### src/rtl/bp_pkg.sv
// Shared constants and counter-update helper for the branch predictor family.
package bp_pkg;

    localparam int BP_CTR_W = 2;
    localparam int BP_IDX_W = 6;
    localparam int BP_MISPRED_W = 16;

    // Next value of a ctr_w-bit saturating counter trained with one outcome.
    function automatic logic [31:0] sat_update(input logic [31:0] ctr,
                                               input logic        taken,
                                               input int unsigned ctr_w);
        logic [31:0] max_v;
        max_v = (32'd1 << ctr_w) - 32'd1;
        if (taken) begin
            if (ctr >= max_v) return max_v;
            else              return ctr + 32'd1;
        end else begin
            if (ctr == 32'd0) return 32'd0;
            else              return ctr - 32'd1;
        end
    endfunction

endpackage

### src/rtl/branch_predictor_table_if.sv
// Lookup / update / status bundle between fetch, resolution and the predictor table.
interface branch_predictor_table_if #(
    parameter int IDX_W = 6
);
    logic             lk_valid;
    logic [IDX_W-1:0] lk_pc;
    logic             pred_valid;
    logic             pred_taken;
    logic [IDX_W-1:0] pred_idx;
    logic             upd_valid;
    logic [IDX_W-1:0] upd_idx;
    logic             upd_taken;
    logic             upd_pred;
    logic [15:0]      mispred_cnt;

    modport master (
        output lk_valid, lk_pc, upd_valid, upd_idx, upd_taken, upd_pred,
        input  pred_valid, pred_taken, pred_idx, mispred_cnt
    );

    modport slave (
        input  lk_valid, lk_pc, upd_valid, upd_idx, upd_taken, upd_pred,
        output pred_valid, pred_taken, pred_idx, mispred_cnt
    );
endinterface

### src/rtl/bp_sat_counter.sv
// One CTR_W-bit saturating direction counter; exposes the current and the
// would-be-trained MSB so the table can forward a same-cycle update.
module bp_sat_counter
    import bp_pkg::*;
#(
    parameter int CTR_W    = BP_CTR_W,
    parameter int CTR_INIT = 2 ** (CTR_W - 1)
) (
    input  logic clk,
    input  logic reset,
    input  logic i_upd_en,
    input  logic i_taken,
    output logic o_msb,
    output logic o_next_msb
);
    logic [CTR_W-1:0] r_ctr;
    logic [CTR_W-1:0] w_next;

    // Trained value for the resolved outcome.
    always_comb begin
        w_next = CTR_W'(sat_update(32'(r_ctr), i_taken, CTR_W));
    end

    // Counter state, trained only when addressed.
    always_ff @(posedge clk or posedge reset) begin
        if (reset)         r_ctr <= CTR_W'(CTR_INIT);
        else if (i_upd_en) r_ctr <= w_next;
    end

    assign o_msb      = r_ctr[CTR_W-1];
    assign o_next_msb = w_next[CTR_W-1];
endmodule

### src/rtl/branch_predictor_table.sv
// Table of saturating-counter predictors with optional gshare indexing,
// same-cycle update forwarding and a saturating misprediction counter.
module branch_predictor_table
    import bp_pkg::*;
#(
    parameter int CTR_W    = BP_CTR_W,
    parameter int IDX_W    = BP_IDX_W,
    parameter int HIST_W   = 0,
    parameter int CTR_INIT = 2 ** (CTR_W - 1)
) (
    input logic                     clk,
    input logic                     reset,
    branch_predictor_table_if.slave bus
);
    localparam int N_ENT = 2 ** IDX_W;

    logic             w_msb      [N_ENT];
    logic             w_next_msb [N_ENT];
    logic [IDX_W-1:0] w_lk_idx;
    logic             w_lk_taken;
    logic             r_pred_valid;
    logic             r_pred_taken;
    logic [IDX_W-1:0] r_pred_idx;
    logic [15:0]      r_mispred_cnt;

    for (genvar g = 0; g < N_ENT; g++) begin : g_ent
        bp_sat_counter #(
            .CTR_W    (CTR_W),
            .CTR_INIT (CTR_INIT)
        ) u_ctr (
            .clk        (clk),
            .reset      (reset),
            .i_upd_en   (bus.upd_valid && (bus.upd_idx == IDX_W'(g))),
            .i_taken    (bus.upd_taken),
            .o_msb      (w_msb[g]),
            .o_next_msb (w_next_msb[g])
        );
    end

    if (HIST_W > 0) begin : g_ghr
        logic [HIST_W-1:0] r_ghr;

        // Global history; the lookup hash sees the pre-shift value.
        always_ff @(posedge clk or posedge reset) begin
            if (reset)              r_ghr <= {HIST_W{1'b0}};
            else if (bus.upd_valid) r_ghr <= HIST_W'({r_ghr, bus.upd_taken});
        end

        assign w_lk_idx = bus.lk_pc ^ IDX_W'(r_ghr);
    end else begin : g_bimodal
        assign w_lk_idx = bus.lk_pc;
    end

    // Forward a same-cycle update so the lookup sees the trained counter.
    always_comb begin
        w_lk_taken = w_msb[w_lk_idx];
        if (bus.upd_valid && (bus.upd_idx == w_lk_idx)) begin
            w_lk_taken = w_next_msb[bus.upd_idx];
        end else begin
            w_lk_taken = w_msb[w_lk_idx];
        end
    end

    // Lookup response registers; direction and index hold across idle cycles.
    always_ff @(posedge clk or posedge reset) begin
        if (reset) begin
            r_pred_valid <= 1'b0;
            r_pred_taken <= 1'b0;
            r_pred_idx   <= {IDX_W{1'b0}};
        end else begin
            r_pred_valid <= bus.lk_valid;
            if (bus.lk_valid) begin
                r_pred_taken <= w_lk_taken;
                r_pred_idx   <= w_lk_idx;
            end
        end
    end

    // Misprediction count, sticky at all-ones.
    always_ff @(posedge clk or posedge reset) begin
        if (reset) begin
            r_mispred_cnt <= 16'h0000;
        end else if (bus.upd_valid && (bus.upd_pred != bus.upd_taken)
                     && (r_mispred_cnt != 16'hFFFF)) begin
            r_mispred_cnt <= r_mispred_cnt + 16'h0001;
        end
    end

    assign bus.pred_valid  = r_pred_valid;
    assign bus.pred_taken  = r_pred_taken;
    assign bus.pred_idx    = r_pred_idx;
    assign bus.mispred_cnt = r_mispred_cnt;
endmodule

### src/flat_wrapper.sv
// flat-port wrapper written by rule: the top's interface ports become plain ports
module branch_predictor_table_flat import bp_pkg::*;
#(
    parameter int CTR_W    = BP_CTR_W,
    parameter int IDX_W    = BP_IDX_W,
    parameter int HIST_W   = 0,
    parameter int CTR_INIT = 2 ** (CTR_W - 1)
)
  (clk, reset, bus_lk_valid, bus_lk_pc, bus_upd_valid, bus_upd_idx, bus_upd_taken, bus_upd_pred, bus_pred_valid, bus_pred_taken, bus_pred_idx, bus_mispred_cnt);
  branch_predictor_table_if #(.IDX_W(IDX_W)) bus_i ();
  input logic clk;
  input logic reset;
  input wire logic [$bits(bus_i.lk_valid)-1:0] bus_lk_valid;
  input wire logic [$bits(bus_i.lk_pc)-1:0] bus_lk_pc;
  input wire logic [$bits(bus_i.upd_valid)-1:0] bus_upd_valid;
  input wire logic [$bits(bus_i.upd_idx)-1:0] bus_upd_idx;
  input wire logic [$bits(bus_i.upd_taken)-1:0] bus_upd_taken;
  input wire logic [$bits(bus_i.upd_pred)-1:0] bus_upd_pred;
  output wire logic [$bits(bus_i.pred_valid)-1:0] bus_pred_valid;
  output wire logic [$bits(bus_i.pred_taken)-1:0] bus_pred_taken;
  output wire logic [$bits(bus_i.pred_idx)-1:0] bus_pred_idx;
  output wire logic [$bits(bus_i.mispred_cnt)-1:0] bus_mispred_cnt;
  assign bus_i.lk_valid = bus_lk_valid;
  assign bus_i.lk_pc = bus_lk_pc;
  assign bus_i.upd_valid = bus_upd_valid;
  assign bus_i.upd_idx = bus_upd_idx;
  assign bus_i.upd_taken = bus_upd_taken;
  assign bus_i.upd_pred = bus_upd_pred;
  assign bus_pred_valid = bus_i.pred_valid;
  assign bus_pred_taken = bus_i.pred_taken;
  assign bus_pred_idx = bus_i.pred_idx;
  assign bus_mispred_cnt = bus_i.mispred_cnt;
  branch_predictor_table #(.CTR_W(CTR_W), .IDX_W(IDX_W), .HIST_W(HIST_W), .CTR_INIT(CTR_INIT)) u_core (.clk(clk), .reset(reset), .bus(bus_i));
endmodule
### config.mk
export PLATFORM = ihp-sg13g2
export DESIGN_NAME = branch_predictor_table_flat
export DESIGN_NICKNAME = d
export VERILOG_FILES = /design/src/rtl/bp_pkg.sv /design/src/rtl/branch_predictor_table_if.sv /design/src/rtl/bp_sat_counter.sv /design/src/rtl/branch_predictor_table.sv /design/src/flat_wrapper.sv
export SDC_FILE = /design/constraint.sdc
export NUM_CORES = 1
export LEC_CHECK = 0
export ABC_CLOCK_PERIOD_IN_PS = 1900
export BUFFER_PORTS_ARGS = -buffer_cell sg13g2_buf_2
export CAP_MARGIN = 5
export CORE_MARGIN = 22
export CORE_UTILIZATION = 60
export DETAILED_ROUTE_END_ITERATION = 7
export PLACE_DENSITY = 0.86
export SETUP_SLACK_MARGIN = 0.1
export SYNTH_ARGS = -nofsm -noshare
export SYNTH_HDL_FRONTEND = slang
export SYNTH_HIERARCHICAL = 1
export SYNTH_SLANG_ARGS = --single-unit
### constraint.sdc
create_clock -name clk -period 1.9 [get_ports clk]
set_clock_uncertainty 0.2 [all_clocks]
set_input_delay 0.19 -clock clk [delete_from_list [all_inputs] [get_ports clk]]
set_output_delay 0.19 -clock clk [all_outputs]
set_load 0.05 [all_outputs]
Yosys cells after proc, flatten, opt, wreduce, memory -nomap -nowiden
Cells that the tools add are included.
Storage, ports and cells
  flip-flop bits (word level): 152
  output and inout bits: 24
  word-level logic and storage cells: 662
Operators by class
  $add $sub $neg: 129
  magnitude comparators: 66
  equality and inequality tests: 66
  multiplexer cells: 199
  bitwise logic cells: 2
  reductions and logical operators: 132
Operator list (number)
  two-way mux 2 bit: 192
  equality test 6 bit, second input constant: 32
  adder 2 x 1 -> 2 bit, second input constant: 64
  >= comparator 2 bit, second input constant: 64
  zero test 2 bit: 64
  subtractor 2 x 1 -> 2 bit, second input constant: 64
  equality test 6 x 5 -> 1 bit, second input constant: 16
  logical AND 1 bit: 67
  equality test 6 x 4 -> 1 bit, second input constant: 8
  equality test 6 x 3 -> 1 bit, second input constant: 4
  adder 16 x 1 -> 16 bit, second input constant: 1
  inequality test 16 bit, second input constant: 1
  >= comparator 7 bit, second input constant: 2
  NOT 6 -> 7 bit: 2
  binary-select mux 1 bit (select 6 bit): 2
  equality test 6 x 2 -> 1 bit, second input constant: 2
  equality test 6 x 1 -> 1 bit, second input constant: 1
  equality test 6 bit: 1
  zero test 6 bit: 1
  two-way mux 1 bit: 5
  inequality test 1 bit: 1

Depth between registers and ports, before layout
Gate-level depths: netlist (run 1).
  depth in word-level cells: 7
  mapped depth: 9
  mapped depth without buffers: 8

Hierarchy
The synthesis (run 1) kept the hierarchy.
By module, submodules not included
  bp_sat_counter: instances 64, cells each 15, area an instance 206.8 µm², seq. area each 98.0 µm²
  branch_predictor_table: instances 1, cells each 303, area an instance 4797.2 µm², seq. area each 1175.7 µm²

Worst setup path after synthesis (run 1)
OpenSTA, ideal clock, no wires.
  path kind: flip-flop to flip-flop
  start: reg u_core.r_mispred_cnt[1] (netlist: u_core/bus.mispred_cnt[1])
  end: reg u_core.r_mispred_cnt[2] (netlist: u_core/bus.mispred_cnt[2])
  data arrival time: 1235 ps
  required time: 1569 ps
  slack: 334 ps
  stages on the path, launching flop included: 9
  path buffers: 2
  period minus slack after synthesis: 1566 ps
  cells stage by stage: dfrbpq_1 nand3_1 buf_4 nor3_2 nand4_1 and2_1 buf_4 and3_1 xor2_1
Between the ends
  longest elaborated chain between the ends: 2
  elaborated cells on any way between the ends: 3
RTL lines
  start, declared: RTL line branch_predictor_table.sv:24  | logic [15:0] r_mispred_cnt;
  start signal, assigned: RTL line branch_predictor_table.sv:85  | r_mispred_cnt <= r_mispred_cnt + 16'h0001;
  branches (longest 2 deep; another with adder 16 x 1 -> 16 bit)
Parallel ways; which one is timed is not known.
A chain may end at the register's enable or synchronous reset.

Worst setup path after layout (run 1)
  start: in bus_lk_pc[2]
  end: reg u_core.r_pred_taken (netlist: u_core/bus.pred_taken)
Between the ends
  longest elaborated chain between the ends: 5
  elaborated cells on any way between the ends: 7
RTL lines
  start, declared: RTL line flat_wrapper.sv:14  | input wire logic [$bits(bus_i.lk_pc)-1:0] bus_lk_pc;
  NOT 6 -> 7 bit
  binary-select mux 1 bit (select 6 bit)
  two-way mux 1 bit (implied by the code) (2 in series): RTL line branch_predictor_table.sv:60  | w_lk_taken = w_msb[w_lk_idx];
  two-way mux 1 bit (*): RTL line branch_predictor_table.sv:57  | if (bus.upd_valid && (bus.upd_idx == w_lk_idx)) begin
  end signal, assigned: RTL line branch_predictor_table.sv:73  | r_pred_taken <= w_lk_taken;
  end, declared: RTL line branch_predictor_table.sv:22  | logic r_pred_taken;
Every way passes the cells marked *; elsewhere a longest branch is shown, timed or not. The select of a mux whose other input is x is not followed.

==> results of run 1 <==
-- kinds of logic (layout without fill, tap and decap cells) --
| logic type | count (synthesis) | in the layout |
|---|---|---|
| AO/OA/AOI/OAI | 395 | 395 |
| AND/OR/NAND/NOR | 352 | 352 |
| buffers and inverters | 292 | 523 |
| flip-flops | 152 | 152 |
| multiplexers | 52 | 52 |
| XOR/XNOR | 20 | 20 |
-- cell type report --
type	instances	area, um2
fillers	1260	8300
clock inverters	8	43.5
clock buffers	49	1500
inverters	262	1430
multi-input cells	819	8840
repair buffers	204	1920
flip-flops and latches	152	7450
-- Yosys cell counts --
master    instances  share of area
a21o_1           64          0.045
a21oi_1          67          0.034
a221oi_1          1        0.00080
a22oi_1           1        0.00060
and2_1            4         0.0020
and3_1            2         0.0014
and4_1            2         0.0016
buf_1            11         0.0044
buf_2            11         0.0055
buf_4             5         0.0040
buf_8             3         0.0039
dfrbpq_1        152           0.41
inv_1           262          0.079
mux2_1           22          0.022
mux4_1           30          0.063
nand2_1          84          0.034
nand2b_1         71          0.036
nand3_1          17         0.0086
nand3b_1          4         0.0028
nand4_1           5         0.0030
nor2_1           81          0.033
nor2b_1           5         0.0025
nor2b_2          64          0.045
nor3_1            6         0.0030
nor3_2            1        0.00091
nor4_1            5         0.0030
o21ai_1         262           0.13
or2_1             1        0.00050
xnor2_1          12         0.0097
xor2_1            8         0.0064
-- metrics by stage --
stage          setup slack, ps  setup TNS [ps]  power, uW  hold WS (ps)
3_5_place_dp             -36.6           -36.6       5640          84.1
5_1_grt                    148               0       9550          24.4
2_1_floorplan              334               0       5310          22.2
6_report                   202               0       9270          38.6
3_3_place_gp             -7.99           -7.99       5600          78.4
4_1_cts                    218               0       9270          2.71
-- routing by layer --
| metal | part of all wire | wire length (um) |
|---|---|---|
| Metal2 | 0.50 | 18500 |
| Metal3 | 0.41 | 15000 |
| Metal4 | 0.081 | 2980 |
| Metal5 | 0.0040 | 146 |
-- registers in the layout, summed over array words and instances, names as in the netlist --
| register | count |
|---|---|
| u_core/bus.mispred_cnt | 16 |
| u_core/bus.pred_idx | 6 |
| u_core/bus.pred_taken | 1 |
| u_core/bus.pred_valid | 1 |
| u_core/g_ent.u_ctr/r_ctr | 128 |
-- cell usage in the layout, fill, tap and decap left out --
master,netlist,routed
nand2_1,84,84
a221oi_1,1,1
o21ai_1,262,262
nor2b_2,64,64
and2_1,4,4
nor3_2,1,1
a21oi_1,67,67
buf_2,11,55
and3_1,2,2
a22oi_1,1,1
nor2_1,81,81
buf_4,5,5
nor3_1,6,6
nand3b_1,4,4
buf_8,3,46
buf_16,0,16
xnor2_1,12,12
mux4_1,30,30
inv_1,262,270
and4_1,2,2
dfrbpq_1,152,152
nand4_1,5,5
nor2b_1,5,5
nand3_1,17,17
xor2_1,8,8
mux2_1,22,22
dlygate4sd3_1,0,10
nand2b_1,71,71
buf_1,11,121
a21o_1,64,64
or2_1,1,1
nor4_1,5,5
-- worst max path at each step --
| stage | start | to | slack [ps] | depth (start not counted) |
|---|---|---|---|---|
| 6_report | bus_lk_pc[2] | u_core/bus.pred_taken$_DFFE_PP0P_ | 200 | 9 |
| 5_1_grt | bus_lk_pc[2] | u_core/bus.pred_taken$_DFFE_PP0P_ | 150 | 9 |
| 4_1_cts | bus_lk_pc[2] | u_core/bus.pred_taken$_DFFE_PP0P_ | 220 | 9 |
| 3_5_place_dp | bus_upd_taken | u_core/bus.pred_taken$_DFFE_PP0P_ | -40 | 11 |
| 3_3_place_gp | bus_upd_taken | u_core/bus.pred_taken$_DFFE_PP0P_ | -8 | 11 |
| 2_1_floorplan | u_core/bus.mispred_cnt[1]$_DFFE_PP0P_ | u_core/bus.mispred_cnt[2]$_DFFE_PP0P_ | 330 | 8 |
-- where the power goes --
part           internal (uW)  switching, uW
Clock                   2510           1110
Sequential              4500            187
Combinational            434            535
-- worst reg2reg max path: stages, from the launching register on --
cell and delay (ps):
dfrbpq_1 240, nand3_1 260, nor3_2 210, nand4_1 200, and2_1 180, and3_1 120
xor2_1 90
-- repair_timing --
action	4_1_cts	5_1_grt
hold endpoints to repair	13	0
gates resized for setup	0	0
hold buffers	10	0
==> impl_metrics.csv, run 1 <==
group,metric,value,unit
status,status,"complete, but fails checks",
status,violations,"max-fanout violations",
worst_hold_path,whs_endpoint,"u_core/bus.mispred_cnt[8]$_DFFE_PP0P_",
global_routing,grt_pass1_wl,57800,um
route,antenna_left,0,
global_routing,grt_pass1_vias,9089,
global_routing,use_metal4,0.00765,
cts,clk_path_buf_depth,3,
place,dp_cells,1427,
worst_setup_path,path_class,"in -> reg",
final_layout,final_core_util,0.719,
timing,finalHoldViolCount,0,
final_layout,layout-drive-gt1-share,0.125,
die,pin_count,42,
worst_setup_path,path_delay_family,"buffers and inverters",
place,io_buffers,41,
logic_synthesis,ys_ff_latch,152,
logic_synthesis,synth_comb_area_leader,"compound AO/OA/AOI/OAI gates",
cts,tritoncts,"done",
logic_synthesis,synth_warnings,68,
route,vias,9623,
global_routing,antenna_found_initial,0,
worst_setup_path,crit_buf_inv,3,
global_routing,grtUsagemetal2,0.264,
worst_setup_path,startpoint_type,"input pin",
route,routed_wl,36700,um
global_routing,grt-ovfl-total,0,
worst_setup_path,r2r-start,"u_core/bus.mispred_cnt[1]$_DFFE_PP0P_",
logic_synthesis,syn_inst,1263,
pwr,p_leak,0.690,uW
logic_synthesis,syn_nets,1281,
die,core,29500,um2
worst_setup_path,cpPeakStageDelay,360,ps
timing,setup-violations-final,0,
final_layout,nets,1506,
cts,clock_latency,380,ps
global_routing,grtUsagemetal3,0.152,
global_routing,grt_usage,0.103,
timing,fmax,589,MHz
final_layout,fin_cells,1494,
cts,root_buffer,"buf_8",
die,dieArea,47300,um2
cts,clkSinkCount,152,
place,gp_congestion,0.526,
worst_hold_path,hp-class,"in -> reg",
worst_setup_path,slowest_stage,"dlygate4sd3_1",
final_layout,fin_area,21200,um2
place,detailed_place_hpwl,26900,um
worst_setup_path,reg2reg_slack,270,ps
die,rows,45,
final_layout,area_delta_synth_final,17.4,%
timing,slew_violations,0,
logic_synthesis,synthMuxAreaShare,0.0855,
worst_hold_path,hp-start,"bus_upd_pred",
worst_setup_path,end_kind,"register",
pwr,pwr_density_cell,438,nW/um2
global_routing,grt-busiest-layer,"Metal2",
logic_synthesis,synth_xor_area_frac,0.0161,
worst_setup_path,ff2ff_path_depth,6,
timing,worst_pin_slew,311,ps
pwr,peakVddDrop,9.13,mV
route,routed_via_density,6.44,
worst_setup_path,crit_path_cell_trace,"dlygate4sd3_1 > buf_2 > buf_2 > mux4_1 > nand2b_1 > o21ai_1 > a21oi_1 > nor4_1 > nor4_1",
worst_setup_path,r2r-end,"u_core/bus.mispred_cnt[2]$_DFFE_PP0P_",
worst_hold_path,hold_path_depth,5,
logic_synthesis,synth_compound_area_frac,0.212,
cts,post-cts-setup-buffers,0,
logic_synthesis,yosys.area_share.simple,0.177,
final_layout,diodes,0,
worst_setup_path,required,1940,ps
logic_synthesis,yosysSeqAreaShare,0.413,
die,start_util,0.612,
logic_synthesis,syn_avg_cell_area,14.3,um2
logic_synthesis,syn_area,18000,um2
worst_setup_path,crit_fanout,8,
worst_setup_path,cp.arrival,1740,ps
timing,timing.final.crit_share,0.894,
global_routing,grt_max_degree,17,
die,nWellTaps,0,
timing,drv_fanout,1,
timing,post-route-min-period,1700,ps
timing,rsz0062_at_grt,"false",
timing,maxSlewHeadroom,0.876,
die,die_h,217,um
route,drt_iter0_drc,700,
route,dr.pass1.iters,4,
route,drc,0,
route,avgRoutedWirePerCell,24.5,um
cts,cts_made_buffers,49,
place,dpl_cell_area,19500,um2
cts,clk_pin_slew_worst_paths,30,ps
logic_synthesis,yosys.cell_types.count,30,
flow_run,maxCapViolCount,0,
die,dieWidth,217,um
cts,htree_levels,5,
No activity file was read; power rests on OpenSTA's default activity.
==> inputs of run 2 (changes only) <==
--- a/config.mk
+++ b/config.mk
@@ -9,9 +9,10 @@
 export BUFFER_PORTS_ARGS = -buffer_cell sg13g2_buf_2
 export CAP_MARGIN = 5
 export CORE_MARGIN = 22
-export CORE_UTILIZATION = 60
+export CORE_UTILIZATION = 55
+export CTS_CLUSTER_SIZE = 7
 export DETAILED_ROUTE_END_ITERATION = 7
-export PLACE_DENSITY = 0.86
+export PLACE_DENSITY = 0.8
 export SETUP_SLACK_MARGIN = 0.1
 export SYNTH_ARGS = -nofsm -noshare
 export SYNTH_HDL_FRONTEND = slang
==> run 2 against run 1 <==
Effect of this change:
- the run still ends with max-fanout violations unresolved
- hold slack worse by 11 ps
- critical path type unchanged
- wire length is 2.9% lower
- die area is 7.2% higher
- sequential share of layout area is 0.85 points higher
- combinational power is 3.8% lower
- maximum frequency is 2.1% higher
- largest cell class unchanged
==> impl_metrics.csv, run 2 (synthesized netlist as in run 1, its figures left out) <==
group,metric,value,unit
timing,post-route-min-period,1660,ps
place,dpl_cell_area,19000,um2
pwr,p_leak,0.863,uW
die,dieWidth,225,um
die,nWellTaps,0,
cts,htree_levels,5,
timing,fmax,601,MHz
route,routed_via_density,6.27,
place,detailed_place_hpwl,27400,um
status,status,"complete, but fails checks",
final_layout,diodes,0,
worst_setup_path,r2r-end,"u_core/bus.mispred_cnt[2]$_DFFE_PP0P_",
cts,root_buffer,"buf_8",
route,routed_wl,35600,um
worst_setup_path,reg2reg_slack,300,ps
timing,setup-violations-final,0,
route,antenna_left,0,
global_routing,antenna_found_initial,0,
final_layout,largest_register,"u_core/g_ent.u_ctr/r_ctr",
pwr,pwr_density_cell,448,nW/um2
place,gp_congestion,0.519,
final_layout,layout_commonest_cell,"inv_1",
final_layout,final_core_util,0.643,
worst_setup_path,startpoint_type,"input pin",
final_layout,regArea,7450,um2
worst_setup_path,end_kind,"register",
cts,cts_made_buffers,49,
place,io_buffers,41,
final_layout,nets,1454,
final_layout,layout-drive-gt1-share,0.123,
die,rows,47,
cts,clkSinkCount,152,
final_layout,fin_area,20700,um2
pwr,peakVddDrop,6.48,mV
timing,timing.final.crit_share,0.875,
die,dieArea,50700,um2
route,drc,0,
global_routing,grt_pass1_wl,55600,um
cts,post-cts-setup-buffers,0,
timing,maxSlewHeadroom,0.862,
timing,rsz0062_at_grt,"false",
final_layout,area_delta_synth_final,14.7,%
final_layout,nFillCells,1572,
worst_setup_path,ff2ff_path_depth,6,
worst_setup_path,crit_fanout,8,
final_layout,largest_register_ffs,128,
global_routing,grt_pass1_vias,8562,
timing,worst_pin_slew,345,ps
route,avgRoutedWirePerCell,24.7,um
global_routing,grt_max_degree,17,
status,violations,"max-fanout violations",
worst_setup_path,cp.arrival,1710,ps
timing,slew_violations,0,
route,vias,9043,
route,dr.pass1.iters,5,
worst_setup_path,path_class,"in -> reg",
flow_run,maxCapViolCount,0,
final_layout,multi_input_area,8840,um2
cts,clk_path_buf_depth,3,
pwr,p_total,9260,uW
global_routing,grt-ovfl-total,0,
cts,post_cts_resized,0,
timing,setup_tns,0,ps
worst_setup_path,required,1950,ps
die,start_util,0.561,
worst_hold_path,hp-class,"in -> async",
die,pin_count,42,
global_routing,grt_usage,0.0932,
route,drt_iter0_drc,549,
final_layout,final_cell_mix,"inv_1, o21ai_1, dfrbpq_1, nand2_1",
cts,clock_latency,380,ps
die,core,32100,um2
timing,drv_fanout,1,
cts,clk_pin_slew_worst_paths,30,ps
die,die_h,225,um
timing,finalHoldViolCount,0,
cts,tritoncts,"done",
cts,cts_hold_buf,8,
worst_setup_path,r2r-start,"u_core/bus.mispred_cnt[0]$_DFFE_PP0P_",
[run 2: changes by cell type in the layout (fill, tap and decap cells not counted), sizes merged]
cell         change
buf             -50
dlygate4sd3      -2
[run 2: worst max-delay path by stage]
stage,startpoint,endpoint,slack (ps),cells past startpoint
after CTS,bus_upd_taken,u_core/bus.pred_taken$_DFFE_PP0P_,250,12
after global placement,bus_upd_taken,u_core/bus.pred_taken$_DFFE_PP0P_,20,11
after floorplan,u_core/bus.mispred_cnt[1]$_DFFE_PP0P_,u_core/bus.mispred_cnt[2]$_DFFE_PP0P_,330,8
final,bus_upd_idx[4],u_core/g_ent[22].u_ctr/r_ctr[1]$_DFFE_PP1P_,240,9
after global routing,bus_upd_taken,u_core/bus.pred_taken$_DFFE_PP0P_,140,12
after detailed placement,bus_upd_taken,u_core/bus.pred_taken$_DFFE_PP0P_,-140,12
[run 2: worst max-delay path: stages]
cell and delay (ps):
dlygate4sd3_1 360, buf_2 130, nor2b_1 130, nand2_1 220, buf_1 220, nor2_1 180
inv_1 80, o21ai_1 130, o21ai_1 70
[run 2: through the flow]
| stage | instances | hold slack (ps) | setup slack, ps |
|---|---|---|---|
| final | 1442 | 27.2 | 237 |
| after global routing | 1442 | 6.19 | 137 |
| after CTS | 1442 | 12.9 | 251 |
| after detailed placement | 1377 | 84.1 | -138 |
| after global placement | 1376 | 77.5 | 18.0 |
| after floorplan | 1263 | 22.2 | 334 |
[run 2: report_power, final]
part | total, uW | switching, uW | internal [uW]
combinational | 932 | 521 | 411
sequential | 4680 | 181 | 4500
clock | 3650 | 1140 | 2510
total | 9260 | 1840 | 7420
[run 2: area by class of cell]
class / instances / share of cell area
Clock inverter: 8 / 0.00211
Inverter: 262 / 0.0690
Clock buffer: 49 / 0.0727
Multi-Input combinational cell: 819 / 0.427
Sequential cell: 152 / 0.360
Timing Repair Buffer: 152 / 0.0686
[run 2: per-layer routing]
metal / vias up / wire (um) / GRT usage
Metal1: 4643 / - / -
Metal2: 4076 / 18300 / 0.236
Metal3: 322 / 15300 / 0.144
Metal4: 2 / 1920 / 0.00356
Metal5: - / 16 / 0
==> inputs of run 3 (changes only) <==
--- a/config.mk
+++ b/config.mk
@@ -9,10 +9,10 @@
 export BUFFER_PORTS_ARGS = -buffer_cell sg13g2_buf_2
 export CAP_MARGIN = 5
 export CORE_MARGIN = 22
-export CORE_UTILIZATION = 55
+export CORE_UTILIZATION = 25
 export CTS_CLUSTER_SIZE = 7
 export DETAILED_ROUTE_END_ITERATION = 7
-export PLACE_DENSITY = 0.8
+export PLACE_DENSITY = 0.45
 export SETUP_SLACK_MARGIN = 0.1
 export SYNTH_ARGS = -nofsm -noshare
 export SYNTH_HDL_FRONTEND = slang
==> run 3 against run 2 <==
Effect of this change:
- largest power group unchanged
- critical endpoint is now u_core/bus.pred_taken$_DFFE_PP0P_
- the flow still finishes with violations (max-fanout violations)
- first-iteration DRC count shrank 28%
- power up 0.75%
- setup slack better by 61 ps
- core utilization decreased by 34 points
- count of clock-buffer cells in the layout did not move
- maximum frequency grew 3.8%
- die area rose by 93%
- hold slack better by 15 ps
==> impl_metrics.csv, run 3 (synthesized netlist as in run 1, its figures left out) <==
group,metric,value,unit
status,status,"complete, but fails checks",
status,violations,"max-fanout violations",
timing,timing.final.crit_share,0.843,
worst_setup_path,required,1950,ps
route,routed_via_density,5.89,
place,pre_cts_slack,-83.8,ps
die,start_util,0.254,
worst_setup_path,path_class,"reg -> reg",
timing,slew_violations,0,
route,routed_wl,40100,um
timing,drv_fanout,1,
timing,finalHoldViolCount,0,
worst_setup_path,cpPeakStageDelay,230,ps
worst_setup_path,crit_path_cell_trace,"nand2b_1 > a21o_1 > mux4_1 > mux2_1 > a22oi_1 > nand4_1 > a221oi_1 > nor4_1",
cts,post-cts-setup-buffers,0,
die,die_h,313,um
pwr,p_leak,3.21,uW
cts,root_buffer,"buf_8",
die,rows,70,
final_layout,layout-drive-gt1-share,0.129,
worst_setup_path,slowest_stage,"dfrbpq_1",
pwr,pwr_density_cell,436,nW/um2
place,detailed_place_hpwl,31200,um
worst_setup_path,end_kind,"register",
place,io_buffers,41,
route,drt_iter0_drc,395,
worst_setup_path,path_delay_family,"compound AO/OA/AOI/OAI gates",
final_layout,largest_register_ffs,128,
route,avgRoutedWirePerCell,26.3,um
pwr,peakVddDrop,6.41,mV
cts,tritoncts,"done",
place,gp_congestion,0.503,
global_routing,grt_max_degree,17,
worst_setup_path,crit_fanout,5,
timing,rsz0062_at_grt,"false",
die,core,71000,um2
global_routing,grt_usage,0.0545,
final_layout,diodes,0,
timing,post-route-min-period,1600,ps
cts,clkSinkCount,152,
timing,maxSlewHeadroom,0.869,
route,drc,0,
global_routing,grt_pass1_wl,61600,um
cts,clk_pin_slew_worst_paths,30,ps
cts,clk_path_buf_depth,3,
die,nWellTaps,0,
timing,setup_tns,0,ps
timing,setup-violations-final,0,
final_layout,area_delta_synth_final,18.6,%
final_layout,final_cell_mix,"inv_1, o21ai_1, dfrbpq_1, buf_1, nand2_1",
worst_hold_path,hp-class,"in -> reg",
final_layout,layout_commonest_cell,"inv_1",
cts,post_cts_resized,0,
final_layout,nets,1538,
timing,worst_pin_slew,328,ps
cts,clock_latency,380,ps
global_routing,grt-ovfl-total,0,
die,dieWidth,313,um
cts,htree_levels,5,
timing,finalWorstSetupSlack,298,ps
die,dieArea,97700,um2
flow_run,maxCapViolCount,0,
global_routing,grt_pass1_vias,9114,
route,vias,8993,
die,pin_count,42,
worst_setup_path,startpoint_type,"register",
worst_setup_path,cp.arrival,1660,ps
worst_setup_path,crit_buf_inv,0,
cts,cts_made_buffers,49,
route,dr.pass1.iters,4,
route,antenna_left,0,
global_routing,antenna_found_initial,0,
final_layout,largest_register,"u_core/g_ent.u_ctr/r_ctr",
timing,fmax,624,MHz
## run 3: changes by cell type in the layout (fill, tap and decap cells not counted), sizes merged
cell,delta
buf,+83
dlygate4sd3,+1
## run 3: worst min-delay path: cells and delay by family
family,cells,cell delay [ps]
simple gates,2,190
buf+inv,1,60
xor+xnor,2,140
## run 3: worst paths after layout
path | from | to | slack, ps | cells after the start
max | u_core/g_ent[11].u_ctr/r_ctr[1]$_DFFE_PP1P_ | u_core/bus.pred_taken$_DFFE_PP0P_ | 300 | 8
min | bus_upd_pred | u_core/bus.mispred_cnt[8]$_DFFE_PP0P_ | 40 | 5
max reg2reg | u_core/g_ent[11].u_ctr/r_ctr[1]$_DFFE_PP1P_ | u_core/bus.pred_taken$_DFFE_PP0P_ | 300 | 8
min reg2reg | u_core/bus.mispred_cnt[5]$_DFFE_PP0P_ | u_core/bus.mispred_cnt[5]$_DFFE_PP0P_ | 80 | 1
max in group asynchronous | reset | u_core/g_ent[33].u_ctr/r_ctr[0]$_DFFE_PP0P_ | 690 | 5
min in group asynchronous | reset | u_core/g_ent[24].u_ctr/r_ctr[0]$_DFFE_PP0P_ | 330 | 3
## run 3: metrics by stage
stage | instances | area [um2] | utilization | hold WS, ps | total power [uW]
after floorplan | 1263 | 18000 | - | 22.2 | 5310
after global placement | 1460 | 19700 | 0.277 | 79.2 | 5660
after CTS | 1526 | 21400 | 0.301 | 5.91 | 9410
after detailed placement | 1460 | 19700 | 0.277 | 81.2 | 5670
final | 1526 | 21400 | 0.301 | 42.7 | 9330
after global routing | 1526 | 21400 | 0.301 | 43.2 | 9680
## run 3: timing repair
item                                   CTS  global route
setup endpoints to repair                0             0
hold buffers                             9             0
endpoints found under the hold margin   12             0
## run 3: final cells by class
cell class / count / area (um2)
Clock buffer: 49 / 1500
Fill cell: 4798 / 49600
Clock inverter: 8 / 43.5
Sequential cell: 152 / 7450
Timing Repair Buffer: 236 / 2120
Multi-Input combinational cell: 819 / 8840
Inverter: 262 / 1430
## run 3: where the power goes
group          internal (uW)  switching (uW)  total [uW]
Combinational            438             526         964
Clock                   2510            1180        3690
Sequential              4500             173        4670
## run 3: routing by layer
metal   global-route usage  routed length, um
Metal3              0.0950              19000
Metal5                   0                 24
Metal4                   0                562
Metal2               0.126              20500
